==> src/rtl/pipe_stall_ctrl.sv <==
// Hazard stall controller for a 5-stage pipeline with a multicycle mult/div unit.
// Optional stall-cycle counter is built when STALL_PERF_CNT_EN is defined.
module pipe_stall_ctrl (
   input  logic       clk,
   input  logic       reset,
   input  logic [4:0] rs_ID,
   input  logic [4:0] rt_ID,
   input  logic       rs_use_ID,
   input  logic       rt_use_ID,
   input  logic       br_ID,
   input  logic       wr_EX,
   input  logic       ld_EX,
   input  logic [4:0] rd_EX,
   input  logic       ld_MEM,
   input  logic [4:0] rd_MEM,
   input  logic       md_start_EX,
   input  logic       md_div_EX,
   input  logic       md_use_ID,
`ifdef STALL_PERF_CNT_EN
   output logic [31:0] stall_cycles,
`endif
   output logic       En_PC,
   output logic       En_IF_ID,
   output logic       Clr_ID_EX,
   output logic       md_busy
);

   // state | meaning
   // IDLE  | mult/div unit free, accepts md_start_EX
   // BUSY  | computing; cnt holds remaining busy cycles
   typedef enum logic {IDLE = 1'b0, BUSY = 1'b1} state_t;

   state_t     state, state_nxt;
   logic [3:0] cnt, cnt_nxt;
   logic       stall;
   logic       hz_ld_ex, hz_br_ex, hz_br_mem, hz_md;

   function automatic logic match(input logic [4:0] r,
                                  input logic [4:0] rs, input logic [4:0] rt,
                                  input logic rs_use, input logic rt_use,
                                  input logic br);
      match = (r != 5'd0) &&
              ((((rs_use || br) && (rs == r))) || (((rt_use || br) && (rt == r))));
   endfunction

   assign md_busy = (state == BUSY);

   always_comb begin
      hz_ld_ex  = ld_EX && match(rd_EX, rs_ID, rt_ID, rs_use_ID, rt_use_ID, br_ID);
      hz_br_ex  = br_ID && wr_EX && match(rd_EX, rs_ID, rt_ID, rs_use_ID, rt_use_ID, br_ID);
      hz_br_mem = br_ID && ld_MEM && match(rd_MEM, rs_ID, rt_ID, rs_use_ID, rt_use_ID, br_ID);
      hz_md     = md_use_ID && (md_busy || md_start_EX);
      // Held in reset the pipeline must free-run, so hazards are masked.
      stall     = reset && (hz_ld_ex || hz_br_ex || hz_br_mem || hz_md);
      En_PC     = ~stall;
      En_IF_ID  = ~stall;
      Clr_ID_EX = stall;
   end

   always_ff @(posedge clk) begin
      if (!reset) begin
         state <= IDLE;
         cnt   <= 4'd0;
      end else begin
         state <= state_nxt;
         cnt   <= cnt_nxt;
      end
   end

   always_comb begin
      state_nxt = state;
      cnt_nxt   = cnt;
      case (state)
         IDLE: begin
            if (md_start_EX) begin
               cnt_nxt   = md_div_EX ? 4'd10 : 4'd5;
               state_nxt = BUSY;
            end
         end
         BUSY: begin
            cnt_nxt = cnt - 4'd1;
            if (cnt == 4'd1)
               state_nxt = IDLE;
         end
         default: begin
            state_nxt = IDLE;
            cnt_nxt   = 4'd0;
         end
      endcase
   end

`ifdef STALL_PERF_CNT_EN
   always_ff @(posedge clk) begin
      if (!reset)
         stall_cycles <= 32'd0;
      else if (stall && (stall_cycles != 32'hFFFF_FFFF))
         stall_cycles <= stall_cycles + 32'd1;
   end
`endif

endmodule

==> config.mk <==
export PLATFORM = ihp-sg13g2
export DESIGN_NAME = pipe_stall_ctrl
export DESIGN_NICKNAME = d
export VERILOG_FILES = /design/src/rtl/pipe_stall_ctrl.sv
export SDC_FILE = /design/constraint.sdc
export NUM_CORES = 1
export LEC_CHECK = 0
export BUFFER_PORTS_ARGS = -buffer_cell sg13g2_buf_4
export CAP_MARGIN = 20
export CORE_AREA = 20 20 83 86
export DETAILED_ROUTE_END_ITERATION = 6
export DIE_AREA = 0 0 103 106
export PLACE_DENSITY = 0.57
export SKIP_LAST_GASP = 1
export SYNTH_ARGS = -nofsm -noshare
export SYNTH_HDL_FRONTEND = slang
export SYNTH_SLANG_ARGS = --single-unit
==> constraint.sdc <==
create_clock -name clk -period 1 [get_ports clk]
set_input_delay 0.15 -clock clk [delete_from_list [all_inputs] [get_ports clk]]
set_output_delay 0.15 -clock clk [all_outputs]
set_load 0.02 [all_outputs]
# Word-level counts from Yosys, hierarchy flattened
# Cells that the tools add are included.
# word_totals
latchBits	0
ram_bits	0
memories	0
regBits	5
rom_bits	0
# op_classes
bitwise_logic	2
n_lt_le_gt_ge	0
n_reduce_logical	23
n_eq_ne	6
div	0
mux	6
n_mul	0
shifts	0
addsub	1
# op_table
operator	count
== test 5 bit	4
logical AND 1 bit	13
nonzero test 5 bit	2
logical OR 1 bit	8
two-way mux 4 bit	2
one-hot mux 4 bit (2 select lines)	1
== test 4 x 1 -> 1 bit (second input constant)	1
subtractor 4 x 1 -> 4 bit (second input constant)	1
two-way mux 1 bit	2
inequality test 2 bit (second input constant)	1
inverter 1 bit	2
one-hot mux 1 bit (2 select lines)	1

# Longest topological paths before layout
# Gate-level depths: netlist (run 1).
# logic_depth
word_depth	10
depth_mapped	6
depth_no_buf	5

# Worst setup path before layout (run 1)
# Ideal clock, no wire load.
# synth_path
path_type	flip-flop to output port
start	reg state, in the netlist md_busy
end	out En_PC
t_arrival_ns	0.903
path_slack_ns	-0.053
path_stages_with_launch	7
path_buffers	1
required_ns	0.850
path_cell_list	dfrbpq_1 > inv_1 > nand2_1 > nand3_1 > o21ai_1 > nor2b_1 > buf_1
# synth_via
elab_chain_len	5
# synth_lines
item	line_no	source
start, declared	33	state_t state, state_nxt;
start signal, assigned	65	state <= state_nxt;
logical OR 1 bit	52	hz_md = md_use_ID && (md_busy || md_start_EX);
logical AND 1 bit	52	
logical OR 1 bit	54	stall = reset && (hz_ld_ex || hz_br_ex || hz_br_mem || hz_md);
logical AND 1 bit	54	
inverter 1 bit	--	
end, declared	22	output logic En_PC,
# No other way between the ends.

# Final worst setup path (run 1)
# layout_path
start	in rd_EX[1]
end	out En_IF_ID
# layout_via
elab_chain_len	10
word_cells_on_any_way	14
# layout_lines
item	line_no	source
start, declared	13	input logic [4:0] rd_EX,
== test 5 bit	43	((((rs_use || br) && (rs == r))) || (((rt_use || br) && (rt == r))));
logical AND 1 bit	43	
logical OR 1 bit	43	
logical AND 1 bit (*)	42	match = (r != 5'd0) &&
logical AND 1 bit (on tied branches)	49, 50	
logical OR 1 bit (*) (3 in a row)	54	
logical AND 1 bit (*)	54	
inverter 1 bit (*)	56	En_IF_ID = ~stall;
end, declared	23	output logic En_IF_ID,
# Every way passes the cells marked *; elsewhere a longest branch is shown, timed or not.

==> results of run 1 <==
## flip-flops by register name, summed over array words and instances (netlist names)
name	flops
md_busy	1
cnt	4
## per-stage QoR
stage	setup TNS (ns)	setup slack [ns]	hold slack (ns)	cell area, um^2
finish	-0.126	-0.0508	0.229	1730
floorplan	0	0.0223	0.281	1050
global placement	-0.188	-0.0690	0.307	1610
CTS	-0.169	-0.0679	0.225	1720
detailed placement	-0.204	-0.0771	0.308	1610
global route	-0.312	-0.113	0.219	1730
## synth_stat cells
cell type	n
nor4_2	2
and3_1	1
a21oi_1	6
nand2_1	1
and2_1	1
nor2_1	10
a221oi_1	2
xor2_1	14
or4_1	1
xnor2_1	6
nor4_1	3
buf_1	1
o21ai_1	6
nor2b_1	1
nand3_1	4
tiehi	1
a22oi_1	2
inv_1	5
nor3_1	3
dfrbpq_1	5
nand2b_1	2
## worst max path at each step
| stage | slack [ns] | end | cells after the start |
|---|---|---|---|
| 3_3_place_gp | -0.07 | En_IF_ID | 8 |
| 3_5_place_dp | -0.08 | En_IF_ID | 8 |
| 5_1_grt | -0.11 | En_IF_ID | 8 |
| 6_report | -0.05 | En_IF_ID | 8 |
| 2_1_floorplan | 0.02 | En_PC | 6 |
| 4_1_cts | -0.07 | En_IF_ID | 7 |
## power breakdown
part	internal, mW	switching, mW	total (mW)
registers	0.293	0.00951	0.302
logic	0.140	0.0968	0.237
clock network	0.0619	0.0531	0.115
## kinds of logic after synthesis
group	count (synthesis)	synth area share, %
AO/OA/AOI/OAI	16	15.7
XOR/XNOR	20	28.5
buffers and inverters	6	3.38
flip-flops	5	24.0
other	1	0.712
AND/OR/NAND/NOR	29	27.8
## tightest hold or removal path: stages
cell     delay, ns
buf_4         0.06
a22oi_1       0.07
a21oi_1       0.06
## per-layer routing
layer / share of wire (%) / vias up / GRT usage, %
Metal1: - / 373 / -
Metal2: 51 / 257 / 10.0
Metal3: 47 / 15 / 6.52
Metal4: 1.5 / 0 / 0
Metal5: 0 / - / 0
## area by class of cell
type	count	area, um^2
fill	242	2040
multi-input combinational	65	740
timing repair buffer	44	646
sequential	5	245
tie	5	36.3
inverter	5	29.0
clock buffer	3	27.2
clock inverter	1	5.44
## timing repair
item	4_1_cts	5_1_grt
setup buffers	0	0
hold endpoints to repair	0	0
gates cloned	0	0
pin swaps	1	0
setup endpoints to repair	3	3
gates resized for setup	6	2
==> key figures, run 1 <==
Die
  – Initial core utilization: between 20% and 30%
  – Horiz. Die Dim: around 100 um
  – Ports: 35
  – Die ar.: between 10000 and 15000 um^2
  – Core box area: 3770 um^2
  – Tap cell count: 0
  – Rows: 16
  – Die H: 106 um

Clocking
  – TritonCTS clock tree: done
  – Sink Count: 5
  – Post-CTS Hold Fix Bufs: 0
  – Root buf cell: buf_2
  – H-tree depth: 1
  – Clock Tree Buf Depth: 2
  – Clock Latency Late Sink: 0.14 ns
  – Clock slew at reported path FFs: 0.04 ns
  – Inserted Clock Buffers: 3

Worst hold path
  – Worst hold path depth: 3
  – Hold Path Sink: cnt[1]
  – Hold Crit Start: md_div_EX
  – Worst min-delay path category: in2reg

Timing
  – Tmin final: 1.05 ns
  – Final WS setup: -0.0508 ns
  – Transition time of the tightest slew-check pin: about 0.20 ns
  – Layout Skew: 0.00347 ns
  – Pins over their fanout limit: 0
  – RSZ-0062 raised after global routing: yes
  – Slew Limit Fails: 0
  – Max Freq: 0.952 GHz
  – Slew margin rel.: 92.0%
  – Final Cycle Share: 105%
  – # setup viols final: 3
  – Final hold violations: 0

Drt
  – DR WL Metal4: roughly 45 um
  – Wirelength per Cell: 22.7 um
  – WL Metal3: 1380 um
  – First-pass DRT Iterations: 4
  – Via density: 5.04
  – First-iteration detailed-routing DRC count: 46
  – Routed wire length: 2910 um
  – DRT Metal2 WL: 1480 um
  – Residual DRC count: 0
  – Via count: between 600 and 700
  – Post-DRT Antenna Nets: 0

Power
  – Power density cells: 378 nW/um^2
  – Lkg Pwr: 139 nW
  – Design Power: about 650 uW
  – Max IR drop VDD: 6540 uV

Synthesis
  – Mapped Cells: 77
  – Leading post-synthesis cells by cell area: dfrbpq_1 24%, xor2_1 20%, xnor2_1 8.5%
  – Synthesized cell area: 1020 um^2
  – Yosys warns: 1
  – Synthesis-stage register bit count: 5
  – Register area share after synthesis: 24.0%
  – Cell taking the most area after synthesis: dfrbpq_1
  – Synth top area share: 24.0%
  – Synth Area per Inst: roughly 13 um^2
  – Synth cell types: 21

Setup path
  – Worst path max stage delay: ~0.14 ns
  – Critical Path AT: 0.90 ns
  – Critical path endpoint category: output pin
  – CP startpoint: rd_EX[1]
  – Critical path type: in2out
  – R2R setup slack: 0.20 ns
  – R2R cell count: 4
  – Delay-heaviest family, CP: buffers and inverters
  – CP Launch Type: input pin
  – Slowest CP cell: nor4_2
  – CP Buf/Inv Count: 3
  – Maximum fanout along the worst path: 3
  – RR Endpoint: cnt[0]
  – Worst r2r src: md_busy
  – Required time worst endpoint: 0.85 ns
  – CP Cell Sequence: buf_16, xor2_1, nor4_2, a22oi_1, o21ai_1, buf_1, nor2b_2, buf_4

Global route
  – Overflow after GRT: 0
  – Largest net degree at the start of global routing: 9
  – First-pass GRT wire length: 4570 um
  – Initial antenna violation count: 0
  – All-Layer GR Usage: 4.01%
  – Vias in the first global route: 701

Status
  – Status: complete, but fails checks
  – Failing checks: negative setup slack

Finish
  – P&R area growth vs syn: 69.6%
  – Share of cells above drive strength 1: 32.8%
  – Final Non-Filler Cells: 128
  – Diode count: 0
  – Most frequent cells in the layout: 30 x buf_4, 14 x xor2_1, 10 x nor2_1, 10 x buf_1
  – Fin nets: 160
  – Post-layout util: 45.8%
  – Commonest non-fill, non-tap cell in the layout: buf_4

Placed design
  – Placed cells: 124
  – Buffers on Ports: 34
  – Gpl congestion: 0.583
  – Hpwl dp: 2540 um

Flow run
  – Max-cap viol count: 0
Note: power is estimated with default switching activity, not from simulation.
==> inputs of run 2 (changes only) <==
==> constraint.sdc (replaced) <==
create_clock -name clk -period 1.2 [get_ports clk]
set_input_delay 0.12 -clock clk [delete_from_list [all_inputs] [get_ports clk]]
set_output_delay 0.12 -clock clk [all_outputs]
set_load 0.02 [all_outputs]
==> run 2 against run 1 <==
Effect of this change:
- the run now ends clean
- worst hold slack got worse by 0.026 ns
- power shrank 20%
- cell count decreased by 7.0%
- setup slack improved by 0.23 ns
- critical path type is now reg2out
- largest cell class unchanged
- largest power group unchanged
- highest routed layer unchanged
==> key figures, run 2 (synthesis gave the netlist of run 1 again) <==
Die
  – Initial core utilization: 27.0% (unchanged)
  – Die H: 106 um (unchanged)
  – Ports: 35 (unchanged)
  – Tap cell count: 0 (unchanged)
  – Rows: 16 (unchanged)
  – Horiz. Die Dim: 103 um (unchanged)
  – Die ar.: 10900 um^2 (unchanged)
  – Core box area: 3770 um^2 (unchanged)

Worst hold path
  – Hold Path Sink: cnt[1] (unchanged)
  – Hold Crit Start: md_div_EX (unchanged)
  – Worst min-delay path category: in2reg (unchanged)
  – Worst hold path depth: 3 (unchanged)

Finish
  – Share of cells above drive strength 1: 32.8% (about the same)
  – Most frequent cells in the layout: 34 x buf_4, 14 x xor2_1, 10 x nor2_1 (was 30 x buf_4, 14 x xor2_1, 10 x nor2_1, 10 x buf_1)
  – Diode count: 0 (unchanged)
  – P&R area growth vs syn: 54.4% (was 69.6%)
  – Top reg by flops: cnt (unchanged)
  – Max FFs per register: 4 (unchanged)
  – Fin nets: 151 (was 160)
  – Final instance area: 1570 um^2 (was 1730 um^2)
  – Commonest non-fill, non-tap cell in the layout: buf_4 (unchanged)

Drt
  – Wirelength per Cell: 24.4 um (was 22.7 um)
  – Via density: 5.19 (was 5.04)
  – Residual DRC count: 0 (unchanged)
  – Routed wire length: 2900 um (was 2910 um)
  – Via count: 618 (was 645)
  – DRT Metal2 WL: 1480 um (about the same)
  – WL Metal3: 1410 um (was 1380 um)
  – DR WL Metal4: 16 um (was 45 um)
  – First-pass DRT Iterations: 3 (was 4)
  – Post-DRT Antenna Nets: 0 (unchanged)
  – First-iteration detailed-routing DRC count: 40 (was 46)

Flow run
  – Max-cap viol count: 0 (unchanged)

Clocking
  – TritonCTS clock tree: done (unchanged)
  – Clock Latency Late Sink: 0.14 ns (about the same)
  – Post-CTS Setup Bufs: 0 (unchanged)
  – Sink Count: 5 (unchanged)
  – Clock Tree Buf Depth: 2 (unchanged)
  – Root buf cell: buf_2 (unchanged)
  – H-tree depth: 1 (unchanged)
  – Inserted Clock Buffers: 3 (unchanged)
  – Post-CTS Hold Fix Bufs: 0 (unchanged)
  – Post-CTS Resized: 0 (was 6)
  – Clock slew at reported path FFs: 0.04 ns (about the same)

Timing
  – # setup viols final: 0 (was 3)
  – RSZ-0062 raised after global routing: no (was yes)
  – Max Freq: 0.984 GHz
  – Slew Limit Fails: 0 (unchanged)
  – Slew margin rel.: 90.9% (was 92.0%)
  – Pins over their fanout limit: 0 (unchanged)
  – Final hold violations: 0 (unchanged)
  – Tmin final: ~1.0 ns
  – Transition time of the tightest slew-check pin: 0.228 ns (was 0.201 ns)
  – Layout Skew: 0.00396 ns (was 0.00347 ns)
  – Setup TNS: 0 ns (was -0.126 ns)
  – Final Cycle Share: 84.7%

Setup path
  – Critical Path AT: 0.90 ns (about the same)
  – Worst r2r src: cnt[0] (was md_busy)
  – Worst path max stage delay: 0.18 ns (was 0.14 ns)
  – CP Launch Type: flip-flop (was input pin)
  – Slowest CP cell: dfrbpq_1 (was nor4_2)
  – RR Endpoint: cnt[3] (was cnt[0])
  – R2R cell count: 5 (was 4)
  – CP Cell Sequence: inv_1, nand2_1, nand3_1, o21ai_1, nor2b_1, buf_4 (was buf_16, xor2_1, nor4_2, a22oi_1, o21ai_1, buf_1, nor2b_2, buf_4)
  – Required time worst endpoint: 1.08 ns (was 0.85 ns)
  – R2R setup slack: 0.33 ns (was 0.20 ns)
  – Maximum fanout along the worst path: 5 (was 3)
  – Critical path type: reg2out (was in2out)
  – Critical path endpoint category: output pin (unchanged)

Power
  – Power density cells: 333 nW/um^2 (was 378 nW/um^2)
  – Lkg Pwr: 145 nW (was 139 nW)
  – Max IR drop VDD: 814 uV (was 6540 uV)

Placed design
  – Buffers on Ports: 34 (unchanged)
  – Hpwl dp: 2580 um (was 2540 um)
  – Placement-stage cell area: 1540 um^2 (was 1610 um^2)
  – Gpl congestion: 0.595 (was 0.583)

Global route
  – All-Layer GR Usage: 3.87% (was 4.01%)
  – Vias in the first global route: 678 (was 701)
  – Initial antenna violation count: 0 (unchanged)
  – Overflow after GRT: 0 (unchanged)
  – Largest net degree at the start of global routing: 9 (unchanged)
  – First-pass GRT wire length: 4420 um (was 4570 um)

Status
  – Status: complete, no violations (was complete, but fails checks)
## run 2: cell count changes in the layout (fill, tap and decap cells not counted), sizes merged
cell / previous run / this run
buf: 47 / 38
## run 2: final cells by class
class                   instances  area, um^2
fillers                       255        2200
multi-input cells              65         733
repair buffers                 35         501
flip-flops and latches          5         245
tie cells                       5        36.3
clock buffers                   3        27.2
inverters                       5        27.2
clock inverters                 1        5.44
## run 2: routing by layer
layer   global-route usage, %  vias to the layer above  share of wire, %
Metal2                   9.38                      262                51
Metal1                      -                      354                 -
Metal5                      0                        -                 0
Metal4                      0                        0              0.55
Metal3                   6.52                        2                48
## run 2: how the worst max path moves through the flow
stage | startpoint | endpoint | slack [ns]
6_report | md_busy | En_IF_ID | 0.18
5_1_grt | md_busy | En_IF_ID | 0.11
4_1_cts | md_busy | En_IF_ID | 0.16
3_5_place_dp | rd_EX[0] | Clr_ID_EX | 0.19
3_3_place_gp | rd_EX[0] | Clr_ID_EX | 0.20
2_1_floorplan | md_busy | En_PC | 0.18
## run 2: where the power goes
| group | switching [mW] | total, mW | internal (mW) |
|---|---|---|---|
| combinational | 0.0776 | 0.176 | 0.0982 |
| clock | 0.0448 | 0.0965 | 0.0516 |
| sequential | 0.00792 | 0.252 | 0.244 |
| total | 0.130 | 0.524 | 0.394 |
## run 2: worst max-delay path: cells and delay by family, from the launching register on
family / cells / cell delay, ns
AO/OA/AOI/OAI: 1 / 0.07
buffers and inverters: 2 / 0.22
flip-flops: 1 / 0.18
AND/OR/NAND/NOR: 3 / 0.28
## run 2: per-stage QoR
step | util [%] | hold WS, ns | setup WS [ns] | total power, mW | cells
global route | 41.7 | 0.209 | 0.112 | 0.555 | 119
finish | 41.7 | 0.203 | 0.184 | 0.524 | 119
global placement | 40.9 | 0.309 | 0.204 | 0.428 | 115
floorplan | - | 0.259 | 0.177 | 0.335 | 81
detailed placement | 40.9 | 0.315 | 0.192 | 0.430 | 115
CTS | 41.7 | 0.201 | 0.160 | 0.529 | 119
==> inputs of run 3 (changes only) <==
Clock period 1.2 ns to 1.1 ns, I/O delays scaled along.
==> run 3 against run 2 <==
Effect of this change:
- setup slack worse by 0.072 ns
- worst hold slack worse by 0.0095 ns
- cell area is 0.23% higher
- non-clock buffer count stayed put
- critical path type unchanged
- largest power group unchanged
==> key figures, run 3 (synthesis gave the netlist of run 1 again) <==
Status
  – Status: complete, no violations (unchanged)

Drt
  – Via density: 5.21 (was 5.19)
  – Routed wire length: 2940 um (was 2900 um)
  – Residual DRC count: 0 (unchanged)
  – First-iteration detailed-routing DRC count: 45 (was 40)
  – Wirelength per Cell: 24.7 um (was 24.4 um)
  – Post-DRT Antenna Nets: 0 (unchanged)
  – Via count: 620 (was 618)
  – First-pass DRT Iterations: 4 (was 3)

Timing
  – Final Cycle Share: 89.8%
  – Transition time of the tightest slew-check pin: 0.203 ns (was 0.228 ns)
  – RSZ-0062 raised after global routing: no (unchanged)
  – # setup viols final: 0 (unchanged)
  – Layout Skew: 0.00449 ns (was 0.00396 ns)
  – Max Freq: 1.01 GHz
  – Tmin final: 0.987 ns
  – Hold Worst Slack: 0.194 ns (was 0.203 ns)
  – Setup TNS: 0 ns (unchanged)
  – Final hold violations: 0 (unchanged)
  – Pins over their fanout limit: 0 (unchanged)
  – Final WS setup: 0.113 ns (was 0.184 ns)
  – Slew margin rel.: 91.9% (was 90.9%)
  – Slew Limit Fails: 0 (unchanged)

Die
  – Rows: 16 (unchanged)
  – Ports: 35 (unchanged)
  – Tap cell count: 0 (unchanged)
  – Die ar.: 10900 um^2 (unchanged)
  – Die H: 106 um (unchanged)
  – Horiz. Die Dim: 103 um (unchanged)
  – Initial core utilization: 27.0% (unchanged)
  – Core box area: 3770 um^2 (unchanged)

Setup path
  – RR Endpoint: cnt[3] (unchanged)
  – Worst path max stage delay: 0.18 ns (about the same)
  – Slowest CP cell: dfrbpq_1 (unchanged)
  – CP Launch Type: flip-flop (unchanged)
  – Maximum fanout along the worst path: 5 (unchanged)
  – Required time worst endpoint: 0.99 ns (was 1.08 ns)
  – Delay-heaviest family, CP: simple AND/OR/NAND/NOR gates (unchanged)
  – Critical path endpoint category: output pin (unchanged)
  – Worst r2r src: cnt[0] (unchanged)
  – CP Cell Sequence: inv_1, nand2_2, nand3_1, o21ai_1, nor2b_1, buf_4 (was inv_1, nand2_1, nand3_1, o21ai_1, nor2b_1, buf_4)
  – R2R cell count: 5 (unchanged)
  – Critical path type: reg2out (unchanged)
  – Critical Path AT: 0.88 ns (was 0.90 ns)
  – CP Buf/Inv Count: 2 (unchanged)
  – R2R setup slack: 0.17 ns (was 0.33 ns)

Placed design
  – Hpwl dp: 2590 um (was 2580 um)
  – Placed cells: 115 (unchanged)
  – Setup WS pre-CTS: 0.102 ns (was 0.192 ns)
  – Buffers on Ports: 34 (unchanged)
  – Gpl congestion: 0.594 (was 0.595)

Global route
  – All-Layer GR Usage: 3.85% (was 3.87%)
  – Vias in the first global route: 668 (was 678)
  – First-pass GRT wire length: 4400 um (was 4420 um)
  – Overflow after GRT: 0 (unchanged)
  – Largest net degree at the start of global routing: 9 (unchanged)
  – Initial antenna violation count: 0 (unchanged)

Worst hold path
  – Worst min-delay path category: in2reg (unchanged)
  – Worst hold path depth: 3 (unchanged)
  – Hold Path Sink: cnt[1] (unchanged)
  – Hold Crit Start: md_div_EX (unchanged)

Finish
  – Most frequent cells in the layout: 34 x buf_4, 14 x xor2_1, 10 x nor2_1 (unchanged)
  – Multi-input gate area: 737 um^2 (was 733 um^2)
  – Fin nets: 151 (unchanged)
  – Max FFs per register: 4 (unchanged)
  – Final Non-Filler Cells: 119 (unchanged)
  – Post-layout util: 41.8% (was 41.7%)
  – Fillers: 255 (unchanged)
  – Commonest non-fill, non-tap cell in the layout: buf_4 (unchanged)
  – Share of cells above drive strength 1: 33.6% (was 32.8%)
  – Top reg by flops: cnt (unchanged)
  – Sequential cell area: 245 um^2 (unchanged)
  – Diode count: 0 (unchanged)
  – P&R area growth vs syn: 54.8% (was 54.4%)

Clocking
  – Inserted Clock Buffers: 3 (unchanged)
  – H-tree depth: 1 (unchanged)
  – Clock Latency Late Sink: 0.14 ns (about the same)
  – TritonCTS clock tree: done (unchanged)
  – Root buf cell: buf_2 (unchanged)
  – Post-CTS Setup Bufs: 0 (unchanged)
  – Clock Tree Buf Depth: 2 (unchanged)
  – Sink Count: 5 (unchanged)
  – Clock slew at reported path FFs: 0.04 ns (about the same)

Flow run
  – Max-cap viol count: 0 (unchanged)

Power
  – Lkg Pwr: 144 nW (was 145 nW)
  – Max IR drop VDD: 3440 uV (was 814 uV)
  – Power density cells: 361 nW/um^2 (was 333 nW/um^2)
==> run 3: layer usage <==
metal	GRT usage (%)	routed length [um]
Metal4	0	29
Metal2	9.84	1500
Metal3	6.12	1410
Metal5	0	0
==> run 3: how the worst max path moves through the flow <==
stage | to | cells past startpoint | startpoint | slack [ns]
floorplan | En_PC | 6 | md_busy | 0.09
global placement | Clr_ID_EX | 7 | rd_EX[0] | 0.12
detailed placement | Clr_ID_EX | 7 | rd_EX[0] | 0.10
CTS | En_IF_ID | 6 | md_busy | 0.04
global route | cnt[3] | 5 | cnt[0] | 0.03
finish | En_IF_ID | 6 | md_busy | 0.11
==> run 3: worst min-delay path: cells and delay by family <==
family	cells	cell delay [ns]
AOI/OAI and AO/OA	2	0.13
buffers and inverters	1	0.06
==> run 3: what timing repair did <==
item,CTS,global route
hold buffers,0,0
resized for setup,0,1
endpoints found under the setup margin,0,2
==> run 3: layout make-up <==
type | instances | share of cell area [%]
multi-input combinational | 65 | 46.7
timing repair buffer | 35 | 31.7
sequential | 5 | 15.5
clock buffer | 3 | 1.72
clock inverter | 1 | 0.345
tie | 5 | 2.30
inverter | 5 | 1.72
==> run 3: metrics by stage <==
step	area (um^2)	power, mW
floorplan	1050	0.365
global placement	1540	0.467
detailed placement	1540	0.470
CTS	1570	0.577
global route	1580	0.602
finish	1580	0.571
==> run 3: where the power goes <==
part / internal [mW] / switching (mW) / total (mW)
Combinational: 0.107 / 0.0856 / 0.193
Clock: 0.0562 / 0.0459 / 0.102
Sequential: 0.266 / 0.00937 / 0.275
